### src/rtl/link_tx_sched.sv
`default_nettype none
// ============================================================================
// Module      : link_tx_sched
// Description : Transmit-side symbol scheduler for the 8b10b pulse link.
//               Emits an alignment burst of K28.5 commas after reset, then
//               frames of COMMA_PERIOD slots with a K28.5 in slot 0. Data
//               slots carry 8'h00 (SAFE) or the formatted payload flags
//               (RUN), with a consecutive-RawPls cut-off.
//
//               Data byte : {IsPro, IsMaster, RawPls, p1, Option[2:0], p0}
//                           p1 = ^bits[7:5], p0 = ^Option (even nibbles)
//
// Ports       : i_clk        40 MHz clock
//               i_res        asynchronous active-high reset
//               i_en         pulse transmission enable
//               i_IsPro, i_IsMaster, i_RawPls, i_Option  payload fields
//               i_sym_ready  downstream encoder accepts current symbol
//               o_sym_valid  symbol offered (1 from first clock after reset)
//               o_sym_data   byte to encode
//               o_sym_k      1 = K28.5 control symbol (data = 8'hBC)
//               o_state      0 = ALIGN, 1 = SAFE, 2 = RUN
//               o_pls_fault  RawPls cut-off active
//
// Revision    : 1.0  initial release
// ============================================================================
module link_tx_sched #(
    parameter int COMMA_PERIOD = 256,
    parameter int ALIGN_COMMAS = 4,
    parameter int MAX_ON_SYM   = 64
) (
    input  logic       i_clk,
    input  logic       i_res,
    input  logic       i_en,
    input  logic       i_IsPro,
    input  logic       i_IsMaster,
    input  logic       i_RawPls,
    input  logic [2:0] i_Option,
    input  logic       i_sym_ready,
    output logic       o_sym_valid,
    output logic [7:0] o_sym_data,
    output logic       o_sym_k,
    output logic [1:0] o_state,
    output logic       o_pls_fault
);

    localparam int                  c_SLOT_W     = $clog2(COMMA_PERIOD);
    localparam logic [c_SLOT_W-1:0] c_SLOT_LAST  = c_SLOT_W'(COMMA_PERIOD - 1);
    localparam logic [c_SLOT_W-1:0] c_SLOT_ONE   = c_SLOT_W'(1);
    localparam logic [3:0]          c_ALIGN_LAST = 4'(ALIGN_COMMAS - 1);
    localparam logic [15:0]         c_MAX_ON     = 16'(MAX_ON_SYM);
    localparam logic [7:0]          c_K285       = 8'hBC;

    localparam logic [1:0] c_ST_ALIGN = 2'd0;
    localparam logic [1:0] c_ST_SAFE  = 2'd1;
    localparam logic [1:0] c_ST_RUN   = 2'd2;

    // Registered state; r_slot is the slot index of the symbol on the output.
    logic [1:0]          r_state;
    logic [c_SLOT_W-1:0] r_slot;
    logic [3:0]          r_align_cnt;
    logic [15:0]         r_on_cnt;
    logic                r_fault;
    logic                r_valid;
    logic [7:0]          r_data;
    logic                r_k;

    // Next-state values
    logic [1:0]          w_state_nx;
    logic [c_SLOT_W-1:0] w_slot_nx;
    logic [3:0]          w_align_nx;
    logic [15:0]         w_on_nx;
    logic                w_fault_nx;
    logic [7:0]          w_data_nx;
    logic                w_k_nx;

    logic                w_xfer;
    logic [c_SLOT_W-1:0] w_slot_inc;
    logic                w_comma_nx;
    logic                w_raw_cut;
    logic                w_raw_tx;
    logic [7:0]          w_payload;

    assign w_xfer     = r_valid & i_sym_ready;
    assign w_slot_inc = (r_slot == c_SLOT_LAST) ? '0 : r_slot + c_SLOT_ONE;
    assign w_comma_nx = (w_slot_inc == '0);

    // The cut-off takes effect on the symbol after the counter has already
    // reached the limit, so exactly MAX_ON_SYM symbols carry RawPls=1.
    assign w_raw_cut  = i_RawPls & (r_on_cnt >= c_MAX_ON);
    assign w_raw_tx   = i_RawPls & ~w_raw_cut;
    assign w_payload  = {i_IsPro, i_IsMaster, w_raw_tx, i_IsPro ^ i_IsMaster ^ w_raw_tx,
                         i_Option, ^i_Option};

    always_ff @(posedge i_clk or posedge i_res) begin
        if (i_res) begin
            r_state     <= c_ST_ALIGN;
            r_slot      <= '0;
            r_align_cnt <= 4'd0;
            r_on_cnt    <= 16'd0;
            r_fault     <= 1'b0;
            r_valid     <= 1'b0;
            r_data      <= c_K285;
            r_k         <= 1'b1;
        end else begin
            r_state     <= w_state_nx;
            r_slot      <= w_slot_nx;
            r_align_cnt <= w_align_nx;
            r_on_cnt    <= w_on_nx;
            r_fault     <= w_fault_nx;
            r_valid     <= 1'b1;
            r_data      <= w_data_nx;
            r_k         <= w_k_nx;
        end
    end

    always_comb begin
        w_state_nx = r_state;
        w_slot_nx  = r_slot;
        w_align_nx = r_align_cnt;
        w_on_nx    = r_on_cnt;
        w_fault_nx = r_fault;
        w_data_nx  = r_data;
        w_k_nx     = r_k;

        if (w_xfer) begin
            case (r_state)
                c_ST_ALIGN: begin
                    if (r_align_cnt == c_ALIGN_LAST) begin
                        // Last alignment comma doubles as slot 0 of the first frame.
                        w_state_nx = c_ST_SAFE;
                        w_slot_nx  = c_SLOT_ONE;
                        w_align_nx = 4'd0;
                        w_data_nx  = 8'h00;
                        w_k_nx     = 1'b0;
                    end else begin
                        w_align_nx = r_align_cnt + 4'd1;
                        w_data_nx  = c_K285;
                        w_k_nx     = 1'b1;
                    end
                end

                c_ST_SAFE: begin
                    w_slot_nx = w_slot_inc;
                    if (w_comma_nx) begin
                        w_data_nx = c_K285;
                        w_k_nx    = 1'b1;
                        if (i_en) begin
                            w_state_nx = c_ST_RUN;
                        end
                    end else begin
                        w_data_nx = 8'h00;
                        w_k_nx    = 1'b0;
                    end
                end

                c_ST_RUN: begin
                    w_slot_nx = w_slot_inc;
                    if (!i_en) begin
                        // Disable wins over any simultaneous payload change.
                        w_state_nx = c_ST_SAFE;
                        w_on_nx    = 16'd0;
                        w_fault_nx = 1'b0;
                        w_data_nx  = w_comma_nx ? c_K285 : 8'h00;
                        w_k_nx     = w_comma_nx;
                    end else if (w_comma_nx) begin
                        // Comma slots leave the on-counter and fault untouched.
                        w_data_nx = c_K285;
                        w_k_nx    = 1'b1;
                    end else begin
                        w_data_nx  = w_payload;
                        w_k_nx     = 1'b0;
                        w_fault_nx = w_raw_cut;
                        if (i_RawPls) begin
                            w_on_nx = (r_on_cnt == 16'hFFFF) ? r_on_cnt : r_on_cnt + 16'd1;
                        end else begin
                            w_on_nx = 16'd0;
                        end
                    end
                end

                default: begin
                    w_state_nx = c_ST_ALIGN;
                    w_slot_nx  = '0;
                    w_align_nx = 4'd0;
                    w_on_nx    = 16'd0;
                    w_fault_nx = 1'b0;
                    w_data_nx  = c_K285;
                    w_k_nx     = 1'b1;
                end
            endcase
        end
    end

    assign o_sym_valid = r_valid;
    assign o_sym_data  = r_data;
    assign o_sym_k     = r_k;
    assign o_state     = r_state;
    assign o_pls_fault = r_fault;

endmodule
`default_nettype wire

### config.mk
export PLATFORM = ihp-sg13g2
export DESIGN_NAME = link_tx_sched
export DESIGN_NICKNAME = d
export VERILOG_FILES = /design/src/rtl/link_tx_sched.sv
export SDC_FILE = /design/constraint.sdc
export NUM_CORES = 1
export LEC_CHECK = 0
export ABC_CLOCK_PERIOD_IN_PS = 1600
export BUFFER_PORTS_ARGS = -buffer_cell sg13g2_buf_2
export CORE_UTILIZATION = 55
export CTS_BUF_LIST = sg13g2_buf_8
export CTS_CLUSTER_DIAMETER = 80
export DETAILED_ROUTE_END_ITERATION = 6
export GPL_ROUTABILITY_DRIVEN = 0
export PLACE_DENSITY = 0.77
export SYNTH_ARGS = -nofsm -noshare
export SYNTH_HDL_FRONTEND = slang
export SYNTH_SLANG_ARGS = --single-unit
### constraint.sdc
create_clock -name i_clk -period 1.6 [get_ports i_clk]
set_clock_uncertainty 0.15 [all_clocks]
set_input_delay 0.32 -clock i_clk [delete_from_list [all_inputs] [get_ports i_clk]]
set_output_delay 0.32 -clock i_clk [all_outputs]
set_load 0.02 [all_outputs]
Word level (Yosys, flattened, before mapping)
Cells that the tools add are included.
Widths: inputs -> output; s select.
- add/sub/neg operators: 3
- order comparisons: 1
- eq/ne operators: 11
- multiplexer cells: 27
- bitwise logic cells: 8
- reduce and logical (&&, ||, !) cells: 10
- operator list (kind ; number):
    $mux 16 ; 4
    $mux 8 ; 6
    $pmux 16 s2 ; 1
    $pmux 8 s3 ; 1
    $add 16x1->16 const B ; 1
    $eq 16x16->1 const B ; 1
    $ge 16x7->1 const B ; 1
    $pmux 8 s2 ; 1
    $add 8x1->8 const B ; 1
    $eq 8x8->1 const B ; 1
    $logic_not 8->1 ; 1
    $mux 2 ; 4
    $ne 2x2->1 const B ; 4
    $pmux 4 s2 ; 1
    $pmux 2 s3 ; 1
    $mux 1 ; 5
    $reduce_and 5->1 ; 1
    $add 4x1->4 const B ; 1
    $eq 4x2->1 const B ; 1
    $mux 4 ; 1
    $ne 4x4->1 const B ; 1
    $reduce_and 2->1 ; 2
    $reduce_and 4->1 ; 1
    $reduce_or 2->1 ; 2
    other kinds (11) ; 16
- register bits after elaboration: 41
- bits of input ports: 10
- output and inout bits: 13
- word-level logic and storage cells: 68

Logic depth before layout (Yosys ltp)
Gate-level depths: netlist of the first run.
- word-level depth: 8
- mapped depth: 7
- mapped depth without buffers: 5

Worst setup path before layout of the first run
Ideal clock, no wire load.
- path type: input to register
- from: input i_sym_ready
- to: register r_on_cnt[8]
- setup time: 0.117 ns
- arrival time: 1.147 ns
- required time: 1.333 ns
- path slack: 0.186 ns
- stages: 7
- buffers on the path: 2
- cells stage by stage: and2_1 buf_2 nand2_1 or4_1 buf_4 nor4_1 a21o_1
- cells in the longest elaborated chain, start to end: 2
- RTL lines (what ; line ; text):
    from (decl) ; 38 ; input logic i_sym_ready,
    $and 1x1->1 ; 83 ; assign w_xfer = r_valid & i_sym_ready;
    $reduce_and 4->1 (no source line) ; -- ;
    to (signal assigned) ; 108 ; r_on_cnt <= w_on_nx;
    to (decl) ; 61 ; logic [15:0] r_on_cnt;
Every way passes these cells.
A chain may end at the register's enable or synchronous reset.

Final worst setup path of the first run
- from: register r_slot[5]
- to: register r_on_cnt[2]
- cells in the longest elaborated chain, start to end: 5
- elaborated cells between the ends (all ways): 6
- classes of those cells: 1 x add/sub; 2 x eq/ne; 1 x mux; 2 x reduce/logical
- RTL lines (what ; line ; text):
    from (decl) ; 59 ; logic [c_SLOT_W-1:0] r_slot;
    from (signal assigned) ; 106 ; r_slot <= w_slot_nx;
    $add 8x1->8 / $eq 8x8->1 (equally long branches) ; 84 ; assign w_slot_inc = (r_slot == c_SLOT_LAST) ? '0 : r_slot + c_SLOT_ONE;
    $mux 8 * ; 84 ;
    $logic_not 8->1 * ; 85 ; assign w_comma_nx = (w_slot_inc == '0);
    $ne 3x3->1 (no source line) * ; -- ;
    $reduce_and 4->1 (no source line) * ; -- ;
Mark *: on every way between the ends. The rest lies on a longest branch, timed or not.

==> reports/summary.log, run 1 <==
qor: clock_tree.postCtsSetupBuffers 0
qor: timing.clock.fmax 692.3 MHz
qor: synthesis.post_synth_num_cell_types 34
qor: die.fp.dieH 122.2 microns
qor: setup_path.critPathLaunchType flop
qor: clock_tree.worst_skew_pair.late_latency 0.17 ns
qor: setup_path.worstSetupEndpointType flop
qor: placed_design.detailed_placement_wirelength_estimate 5.222 mm
qor: routing.routedWlPerCell 20.81 microns
qor: synthesis.dominantRegCellSynth dfrbpq_1
qor: power_and_ir_drop.total_power 2.925 mW
qor: synthesis.synth_top_area_share 48.01%
qor: routing.drt-initial-drc-count 170
qor: timing.worstMarginPinSlew 0.2464 ns
qor: clock_tree.tritoncts.num_buffers 9
qor: clock_tree.clock_tree.root_cell buf_8
qor: power_and_ir_drop.switching_share 23.65%
qor: power_and_ir_drop.vdd.ir_drop.worst 3299 uV
qor: routing.drt_wl_total 6.970 mm
qor: routing.vias 2068
qor: setup_path.worst-endpoint-required 1.50 ns
qor: final_layout.filler_cell_count 368
qor: die.die_x 122.2 microns
qor: synthesis.synth_seq_cells 41
qor: min_path.min-delay-path-class flop to flop
qor: final_layout.mostFrequentLayoutCells o21ai_1, dfrbpq_1, buf_1, nand2_1, inv_1
qor: synthesis.syn-cell-area 0.004184 sq mm
qor: clock_tree.clkTransAtPathRegs 0.03 ns
qor: setup_path.worstSetupPathType flop to flop
qor: timing.fin_crit 1.444 ns
qor: routing.drc 0
qor: setup_path.r2r_slack 0.16 ns
qor: routing.ant_nets 0
qor: final_layout.final_core_utilization 66.07%
qor: setup_path.critical_path_peak_fanout 8
qor: timing.hold_viol 0
qor: clock_tree.cts_buffer_depth 2
qor: job.cap_viol_max_count 0
qor: synthesis.synth_top_cell_by_area dfrbpq_1
qor: synthesis.post_synth_inst_count 272
qor: clock_tree.tritoncts built
qor: setup_path.critPathArrivalTime 1.34 ns
qor: die.core 0.007225 sq mm
qor: timing.setup_viol_count_final 0
qor: final_layout.num-nets-final 340
qor: synthesis.postSynthAreaPerCell 15.38 sq um
qor: timing.maxSlewHeadroom 90.17%
qor: global_routing.grt-ovfl-total 0
qor: final_layout.most_common_cell_after_layout_fill_and_taps_aside o21ai_1
qor: synthesis.mappedNetlistNets 282
qor: timing.slew_viol_final 0
qor: clock_tree.cts_sink_cnt 41
qor: global_routing.global_route.usage.total 6.888%
qor: final_layout.n_antenna_cell 0
qor: placed_design.io_buffers 22
qor: power_and_ir_drop.power_switching 691.7 uW
qor: global_routing.largest_net_degree_at_the_start_of_global_routing 9
qor: synthesis.synth-seq-area-share 48.01%
qor: die.floorplan.tapcells 0
qor: timing.timing.final.crit_share 90.27%
qor: global_routing.first_global_vias 2021
qor: synthesis.yosys-top-cells-area dfrbpq_1, o21ai_1, nand2_1
qor: timing.setup_repair_after_global_routing_missed_its_margin false
qor: die.num_io_pins 23
qor: status.outcome completed
qor: routing.via_per_inst 6.173
qor: power_and_ir_drop.leakage_power 176.7 nW
qor: die.starting_utilization_of_the_core_area 57.91%
qor: clock_tree.max_h_tree_level 3
qor: clock_tree.cts_hold_buf 0
qor: power_and_ir_drop.comb_power_share 17.2%
qor: timing.tns 0 ns
qor: final_layout.drive_above_1_share 12.24%
qor: global_routing.grt_first_pass_wirelength 11.48 mm
qor: routing.drt-pass1-iter-count 4
qor: die.fp.dieArea 0.01494 sq mm
qor: timing.hold_ws 0.1316 ns
qor: synthesis.yosys_warnings 1
qor: power_and_ir_drop.cell_internal_power_dissipation 2.233 mW
qor: die.placement_rows 22
qor: global_routing.antenna_violations_before_repair 0
qor: final_layout.area.growth.synth_to_final 14.09%
qor: power_and_ir_drop.pwr-share-seq 58.6%
qor: clock_tree.ctsResizeCount 0
qor: timing.fanout_violations 0
qor: power_and_ir_drop.power.density_cell_area 612.8 mW/mm^2
qor: power_and_ir_drop.power.share.clock 24.2%
==> power by group through the flow <==
| stage | Sequential [mW] | Clock (mW) | Combinational [mW] |
|---|---|---|---|
| 6_report | 1.71 | 0.709 | 0.503 |
| 5_1_grt | 1.73 | 0.762 | 0.564 |
| 4_1_cts | 1.71 | 0.719 | 0.504 |
| 3_5_place_dp | 1.72 | 0 | 0.501 |
| 3_3_place_gp | 1.72 | 0 | 0.486 |
| 2_1_floorplan | 1.71 | 0 | 0.380 |
==> critical path, stage by stage, from the launching register on <==
cell,delay (ns)
dfrbpq_1,0.22
nand4_1,0.21
nor3_2,0.24
a221oi_1,0.15
buf_1,0.17
nor2b_1,0.10
o21ai_1,0.07
==> layout make-up <==
class / count / area [sq um] / area share (%)
timing repair buffer: 60 / 482.6 / 10.11
multi-input combinational: 196 / 1911 / 40.02
clock inverter: 7 / 38.10 / 0.7982
sequential: 41 / 2009 / 42.08
clock buffer: 9 / 212.3 / 4.447
inverter: 21 / 114.3 / 2.395
tie: 1 / 7.258 / 0.1520
==> synthesized netlist by cell type, types with 7 or more instances <==
| cell type | instances |
|---|---|
| nand3_1 | 15 |
| nand4_1 | 7 |
| and2_1 | 7 |
| dfrbpq_1 | 41 |
| inv_1 | 21 |
| nor4_1 | 8 |
| a21oi_1 | 15 |
| nand2_1 | 29 |
| o21ai_1 | 45 |
| a21o_1 | 7 |
| nor2_1 | 13 |
==> routing by layer <==
layer | vias to the layer above | wire length (microns) | global-route usage, % | part of all wire [%]
Metal3 | 39 | 2969 | 10.69 | 43
Metal5 | - | 0 | 0 | 0
Metal2 | 917 | 3892 | 17.66 | 56
Metal1 | 1112 | - | - | -
Metal4 | 0 | 109 | 0 | 1.6
==> registers in the layout, summed over array words and instances (netlist names) <==
signal       flops
r_on_cnt        16
o_sym_data       8
r_slot           8
r_align_cnt      4
o_state          2
o_pls_fault      1
o_sym_k          1
o_sym_valid      1
==> worst paths after layout <==
path                                    start       endpoint  cells after the start
worst max-delay path                r_slot[5]    r_on_cnt[2]                      6
worst min-delay path            o_sym_data[5]  o_sym_data[5]                      2
worst max register to register      r_slot[5]    r_on_cnt[2]                      6
worst min register to register  o_sym_data[5]  o_sym_data[5]                      2
max in group asynchronous               i_res  o_sym_data[0]                      4
min in group asynchronous               i_res      r_slot[6]                      3
==> per-stage QoR <==
stage / cell area [sq um] / instances / setup slack (ns)
2_1_floorplan: 4184 / 272 / 0.1858
3_3_place_gp: 4523 / 319 / 0.1478
3_5_place_dp: 4523 / 319 / 0.1167
4_1_cts: 4774 / 335 / 0.1085
5_1_grt: 4774 / 335 / 0.0005829
6_report: 4774 / 335 / 0.1556
==> cell families after synthesis <==
logic type | after synthesis | synth area share (%)
xor+xnor | 3 | 1.041
other cells | 1 | 0.1735
flops | 41 | 48.01
compound gates | 76 | 17.73
buf+inv | 34 | 6.158
simple gates | 115 | 26.02
mux | 2 | 0.8673
(Power assumes the default switching activity.)
==> run 2: changes to the inputs <==
BUFFER_PORTS_ARGS = default   (was -buffer_cell sg13g2_buf_2)
DONT_BUFFER_PORTS = 1   (was default)
MAX_ROUTING_LAYER = Metal4   (was default)
PLACE_DENSITY = 0.73   (was 0.77)
==> reports/summary.log, run 2 (same netlist as run 1, synthesis figures left out) <==
qor: status.outcome completed
qor: setup_path.worstPathCellList nand4_1, nor3_2, or4_1, buf_2, nor4_1, a21o_1
qor: final_layout.area.sequential 0.002009 sq mm
qor: placed_design.io_buffers 0
qor: final_layout.postLayoutCellArea 0.004580 sq mm
qor: setup_path.rr_startpoint r_slot[5]
qor: power_and_ir_drop.pwr-share-seq 59.6%
qor: die.floorplan.tapcells 0
qor: routing.route.metal3.wl 2.843 mm
qor: die.fp.dieArea 0.01494 sq mm
qor: final_layout.n_antenna_cell 0
qor: timing.slew_viol_final 0
qor: setup_path.worstSetupEndpointType flop
qor: placed_design.dp.cells 297
qor: power_and_ir_drop.power_switching 674.6 uW
qor: setup_path.critPathLaunchType flop
qor: placed_design.detailed_placement_wirelength_estimate 5.129 mm
qor: final_layout.area.growth.synth_to_final 9.454%
qor: setup_path.worst-endpoint-required 1.51 ns
qor: placed_design.postPlaceCellArea 0.004326 sq mm
qor: setup_path.crit_startpoint r_slot[5]
qor: global_routing.first_global_vias 2015
qor: timing.setup_repair_after_global_routing_missed_its_margin false
qor: routing.drt-initial-drc-count 154
qor: power_and_ir_drop.power.share.clock 24.4%
qor: setup_path.max_stage_delay 0.24 ns
qor: clock_tree.cts_hold_buf 0
qor: routing.routedWlPerCell 21.94 microns
qor: timing.worstMarginPinSlew 0.2381 ns
qor: timing.maxSlewHeadroom 90.50%
qor: power_and_ir_drop.total_power 2.871 mW
qor: die.core 0.007225 sq mm
qor: global_routing.largest_net_degree_at_the_start_of_global_routing 9
qor: clock_tree.worst_skew_pair.late_latency 0.17 ns
qor: final_layout.num-nets-final 318
qor: final_layout.final_core_utilization 63.39%
qor: clock_tree.ctsResizeCount 0
qor: clock_tree.clkTransAtPathRegs 0.03 ns
qor: final_layout.max_flop_register r_on_cnt
qor: die.die_x 122.2 microns
qor: final_layout.drive_above_1_share 5.751%
qor: job.cap_viol_max_count 0
qor: power_and_ir_drop.leakage_power 186.1 nW
qor: min_path.min-delay-path-class input port to flop
qor: routing.vias 1994
qor: final_layout.most_common_cell_after_layout_fill_and_taps_aside o21ai_1
qor: clock_tree.cts_sink_cnt 41
qor: routing.route.layer.metal2.wl 3.900 mm
qor: clock_tree.tritoncts built
qor: die.fp.dieH 122.2 microns
qor: clock_tree.max_h_tree_level 3
qor: power_and_ir_drop.switching_share 23.50%
qor: power_and_ir_drop.comb_power_share 16.0%
qor: global_routing.grt-ovfl-total 0
qor: die.starting_utilization_of_the_core_area 57.91%
qor: global_routing.antenna_violations_before_repair 0
qor: routing.wl_metal4 125 microns
qor: timing.timing.final.crit_share 88.97%
qor: setup_path.critical_path_peak_fanout 8
qor: routing.highest_metal_used Metal4
qor: clock_tree.clock_tree.root_cell buf_8
qor: routing.drt-pass1-iter-count 4
qor: timing.fin_crit 1.424 ns
qor: routing.ant_nets 0
qor: timing.fanout_violations 0
qor: routing.drt_wl_total 6.868 mm
qor: final_layout.layout.cells.non_filler 313
qor: power_and_ir_drop.cell_internal_power_dissipation 2.196 mW
qor: final_layout.area_of_the_multi_input_gates 0.001914 sq mm
qor: global_routing.global_route.usage.total 9.729%
qor: final_layout.filler_cell_count 386
qor: timing.clock.fmax 702.5 MHz
qor: power_and_ir_drop.power.density_cell_area 626.8 mW/mm^2
qor: die.num_io_pins 23
qor: min_path.hold_start i_en
qor: final_layout.largest_register_ffs 16
qor: clock_tree.tritoncts.num_buffers 9
qor: setup_path.critPathSlowestCell or4_1
qor: global_routing.grt_first_pass_wirelength 11.56 mm
qor: routing.via_per_inst 6.371
qor: timing.tns 0 ns
qor: clock_tree.cts_buffer_depth 2
qor: die.placement_rows 22
qor: routing.drc 0
qor: clock_tree.postCtsSetupBuffers 0
qor: final_layout.mostFrequentLayoutCells o21ai_1, dfrbpq_1, buf_1, nand2_1, inv_1
qor: setup_path.worstSetupPathType flop to flop
qor: setup_path.critPathArrivalTime 1.33 ns
qor: timing.setup_viol_count_final 0
qor: timing.hold_viol 0
qor: power_and_ir_drop.vdd.ir_drop.worst 4665 uV
## run 2: cell count changes in the layout (fill, tap and decap cells not counted)
cell    delta
buf_2     -25
nor2_2     +1
buf_4      +1
buf_1      +2
nor2_1     -1
## run 2: worst paths after layout
| path | to | slack, ns | cells after the start |
|---|---|---|---|
| worst max-delay path | r_on_cnt[3] | 0.18 | 6 |
| worst min-delay path | o_state[1] | 0.10 | 2 |
| worst max register to register | r_on_cnt[3] | 0.18 | 6 |
| worst min register to register | o_sym_data[2] | 0.14 | 2 |
| max in group asynchronous | r_align_cnt[1] | 0.61 | 3 |
| min in group asynchronous | r_on_cnt[15] | 0.28 | 1 |
## run 2: area by class of cell
type	count	share of cell area (%)
Multi-Input combinational cell	196	41.80
Clock inverter	7	0.8320
Sequential cell	41	43.86
Clock buffer	9	4.635
Timing Repair Buffer	38	6.220
Tie cell	1	0.1585
Inverter	21	2.496
## run 2: worst max-delay path: cells and delay by family, from the launching register on
| kind | cells | cell delay (ns) |
|---|---|---|
| buf+inv | 1 | 0.13 |
| flops | 1 | 0.22 |
| simple gates | 4 | 0.69 |
| compound gates | 1 | 0.11 |
## run 2: power by group through the flow
stage               Clock, mW  Combinational [mW]  Sequential [mW]
floorplan                   0               0.380             1.71
global placement            0               0.448             1.72
detailed placement          0               0.455             1.72
CTS                     0.716               0.458             1.71
global route            0.764               0.515             1.73
finish                  0.700               0.459             1.71
## run 2: metrics by stage
stage	hold slack [ns]	setup slack (ns)
2_1_floorplan	0.1123	0.1858
3_3_place_gp	0.1228	0.1708
3_5_place_dp	0.1273	0.1104
4_1_cts	0.09399	0.1078
5_1_grt	0.09249	0.04072
6_report	0.1012	0.1765
## run 2: metal layers
metal	GRT usage (%)	vias up
Metal1	-	1072
Metal5	-	-
Metal3	10.74	37
Metal4	0	0
Metal2	18.14	885
==> run 3: changes to the inputs <==
--- a/config.mk
+++ b/config.mk
@@ -6,5 +6,5 @@
 export NUM_CORES = 1
 export LEC_CHECK = 0
-export ABC_CLOCK_PERIOD_IN_PS = 1600
+export ABC_CLOCK_PERIOD_IN_PS = 1800
 export CORE_UTILIZATION = 55
 export CTS_BUF_LIST = sg13g2_buf_8
@@ -12,5 +12,4 @@
 export DETAILED_ROUTE_END_ITERATION = 6
 export DONT_BUFFER_PORTS = 1
-export GPL_ROUTABILITY_DRIVEN = 0
 export MAX_ROUTING_LAYER = Metal4
 export PLACE_DENSITY = 0.73
==> constraint.sdc (replaced) <==
create_clock -name i_clk -period 1.8 [get_ports i_clk]
set_clock_uncertainty 0.15 [all_clocks]
set_input_delay 0.36 -clock i_clk [delete_from_list [all_inputs] [get_ports i_clk]]
set_output_delay 0.36 -clock i_clk [all_outputs]
set_load 0.01 [all_outputs]
==> reports/summary.log, run 3 (same netlist as run 1, synthesis figures left out) <==
qor: timing.setup_repair_after_global_routing_missed_its_margin false
qor: final_layout.drive_above_1_share 6.271%
qor: setup_path.r2r_slack 0.23 ns
qor: timing.tns 0 ns
qor: setup_path.worstSetupPathType flop to flop
qor: final_layout.num-nets-final 308
qor: final_layout.largest_register_ffs 16
qor: die.placement_rows 22
qor: timing.worstMarginPinSlew 0.4013 ns
qor: power_and_ir_drop.pwr-share-seq 60.3%
qor: setup_path.crit_startpoint r_slot[5]
qor: power_and_ir_drop.cell_internal_power_dissipation 1.948 mW
qor: timing.hold_viol 0
qor: final_layout.filler_cell_count 390
qor: routing.drt-initial-drc-count 122
qor: setup_path.critPathArrivalTime 1.48 ns
qor: timing.setup_viol_count_final 0
qor: setup_path.critPathLaunchType flop
qor: die.core 0.007225 sq mm
qor: die.die_x 122.2 microns
qor: global_routing.antenna_violations_before_repair 0
qor: final_layout.area.growth.synth_to_final 7.589%
qor: power_and_ir_drop.comb_power_share 15.0%
qor: setup_path.number_of_cells_on_the_worst_reg_to_reg_path 6
qor: setup_path.cp_top_family simple AND/OR/NAND/NOR gates
qor: setup_path.critical_path_peak_fanout 7
qor: global_routing.first_global_vias 2036
qor: power_and_ir_drop.vdd.ir_drop.worst 4805 uV
qor: global_routing.grt-ovfl-total 0
qor: routing.drc 0
qor: clock_tree.cts_hold_buf 0
qor: die.fp.dieArea 0.01494 sq mm
qor: timing.slew_viol_final 0
qor: setup_path.worstPathCellList nand4_1, nor3_2, a221oi_1, buf_2, o21ai_1, a21o_1
qor: setup_path.worst_setup_path_endpoint r_on_cnt[8]
qor: routing.vias 2025
qor: routing.route.metal3.wl 2.967 mm
qor: timing.fanout_violations 0
qor: power_and_ir_drop.switching_share 22.94%
qor: setup_path.max_stage_delay 0.26 ns
qor: clock_tree.tritoncts.num_buffers 9
qor: setup_path.worst-path-stages 6
qor: setup_path.critPathSlowestCell a221oi_1
qor: clock_tree.tritoncts built
qor: clock_tree.max_h_tree_level 3
qor: placed_design.place_congestion 0.5333
qor: routing.via_per_inst 6.683
qor: final_layout.postLayoutCellArea 0.004502 sq mm
qor: die.fp.dieH 122.2 microns
qor: status.outcome completed
qor: global_routing.grt_first_pass_wirelength 11.79 mm
qor: timing.clock.fmax 636.6 MHz
qor: die.starting_utilization_of_the_core_area 57.91%
qor: routing.wl_metal4 207 microns
qor: clock_tree.postCtsSetupBuffers 0
qor: setup_path.worstSetupEndpointType flop
qor: global_routing.global_route.usage.total 9.749%
qor: job.cap_viol_max_count 0
qor: placed_design.postPlaceCellArea 0.004251 sq mm
qor: routing.drt_wl_total 6.949 mm
qor: clock_tree.worst_skew_pair.late_latency 0.17 ns
qor: final_layout.mostFrequentLayoutCells o21ai_1, dfrbpq_1, nand2_1, inv_1, buf_1
qor: min_path.whs_path_depth 2
qor: setup_path.worst-endpoint-required 1.71 ns
qor: power_and_ir_drop.power.density_cell_area 561.8 mW/mm^2
qor: clock_tree.clock_tree.root_cell buf_8
qor: routing.drt-pass1-iter-count 4
qor: die.floorplan.tapcells 0
qor: clock_tree.cts_sink_cnt 41
qor: power_and_ir_drop.power.share.clock 24.7%
qor: timing.timing.final.crit_share 87.27%
qor: clock_tree.cts_buffer_depth 2
qor: timing.fin_crit 1.571 ns
qor: setup_path.rr_startpoint r_slot[5]
qor: power_and_ir_drop.leakage_power 189.3 nW
qor: placed_design.detailed_placement_wirelength_estimate 5.157 mm
qor: power_and_ir_drop.power_switching 580.2 uW
qor: routing.route.layer.metal2.wl 3.775 mm
qor: clock_tree.ctsResizeCount 0
qor: routing.routedWlPerCell 22.93 microns
qor: clock_tree.clkTransAtPathRegs 0.03 ns
qor: setup_path.critical_path_buf_inv_count 1
qor: min_path.min-delay-path-class flop to flop
qor: timing.maxSlewHeadroom 84.00%
qor: final_layout.max_flop_register r_on_cnt
qor: setup_path.reg2reg_to r_on_cnt[8]
qor: die.num_io_pins 23
qor: placed_design.io_buffers 0
qor: final_layout.n_antenna_cell 0
qor: global_routing.largest_net_degree_at_the_start_of_global_routing 9
qor: routing.ant_nets 0
qor: final_layout.most_common_cell_after_layout_fill_and_taps_aside o21ai_1
==> run 3: cell types whose count changed in the layout (fill, tap and decap cells not counted), sizes merged <==
cell  previous run  this run
buf             47        37
==> run 3: through the flow <==
stage / hold slack (ns) / utilization (%) / worst slack [ns] / cells / total power [mW]
after floorplan: 0.1123 / - / 0.3484 / 272 / 1.838
after global placement: 0.1238 / 58.84 / 0.2044 / 287 / 1.902
after detailed placement: 0.1278 / 58.84 / 0.1784 / 287 / 1.913
after CTS: 0.1354 / 62.31 / 0.2293 / 303 / 2.541
after global routing: 0.1371 / 62.31 / 0.09376 / 303 / 2.654
final: 0.1361 / 62.31 / 0.2291 / 303 / 2.529
==> run 3: power groups by stage <==
stage | registers, mW | logic, mW | clock network [mW]
finish | 1.53 | 0.379 | 0.624
global route | 1.54 | 0.442 | 0.670
CTS | 1.53 | 0.379 | 0.637
detailed placement | 1.54 | 0.377 | 0
global placement | 1.53 | 0.368 | 0
floorplan | 1.51 | 0.323 | 0
==> run 3: worst min-delay path by stage <==
stage | start | end | slack (ns)
2_1_floorplan | o_sym_data[2] | o_sym_data[2] | 0.11
3_3_place_gp | o_sym_data[2] | o_sym_data[2] | 0.12
3_5_place_dp | o_sym_data[3] | o_sym_data[3] | 0.13
4_1_cts | o_sym_data[3] | o_sym_data[3] | 0.14
5_1_grt | i_en | o_state[1] | 0.14
6_report | o_sym_data[2] | o_sym_data[2] | 0.14
==> run 3: final cells by class <==
type                            instances  area (sq um)  share of cell area [%]
Sequential cell                        41          2009                   44.62
Clock buffer                            9         212.3                   4.716
Multi-Input combinational cell        196          1911                   42.44
Clock inverter                          7         38.10                  0.8464
Timing Repair Buffer                   28         210.5                   4.676
Inverter                               21         114.3                   2.539
Tie cell                                1         7.258                  0.1612
==> run 3: layer usage <==
layer	global-route usage, %	vias up	part of all wire [%]
Metal1	-	1049	-
Metal2	18.50	935	54
Metal5	-	-	0
Metal4	0	0	3.0
Metal3	10.52	41	43
==> run 3: worst reg2reg max path: stages (launching register included) <==
cell      delay [ns]
dfrbpq_1        0.22
nand4_1         0.22
nor3_2          0.25
a221oi_1        0.26
buf_2           0.18
o21ai_1         0.06
a21o_1          0.12
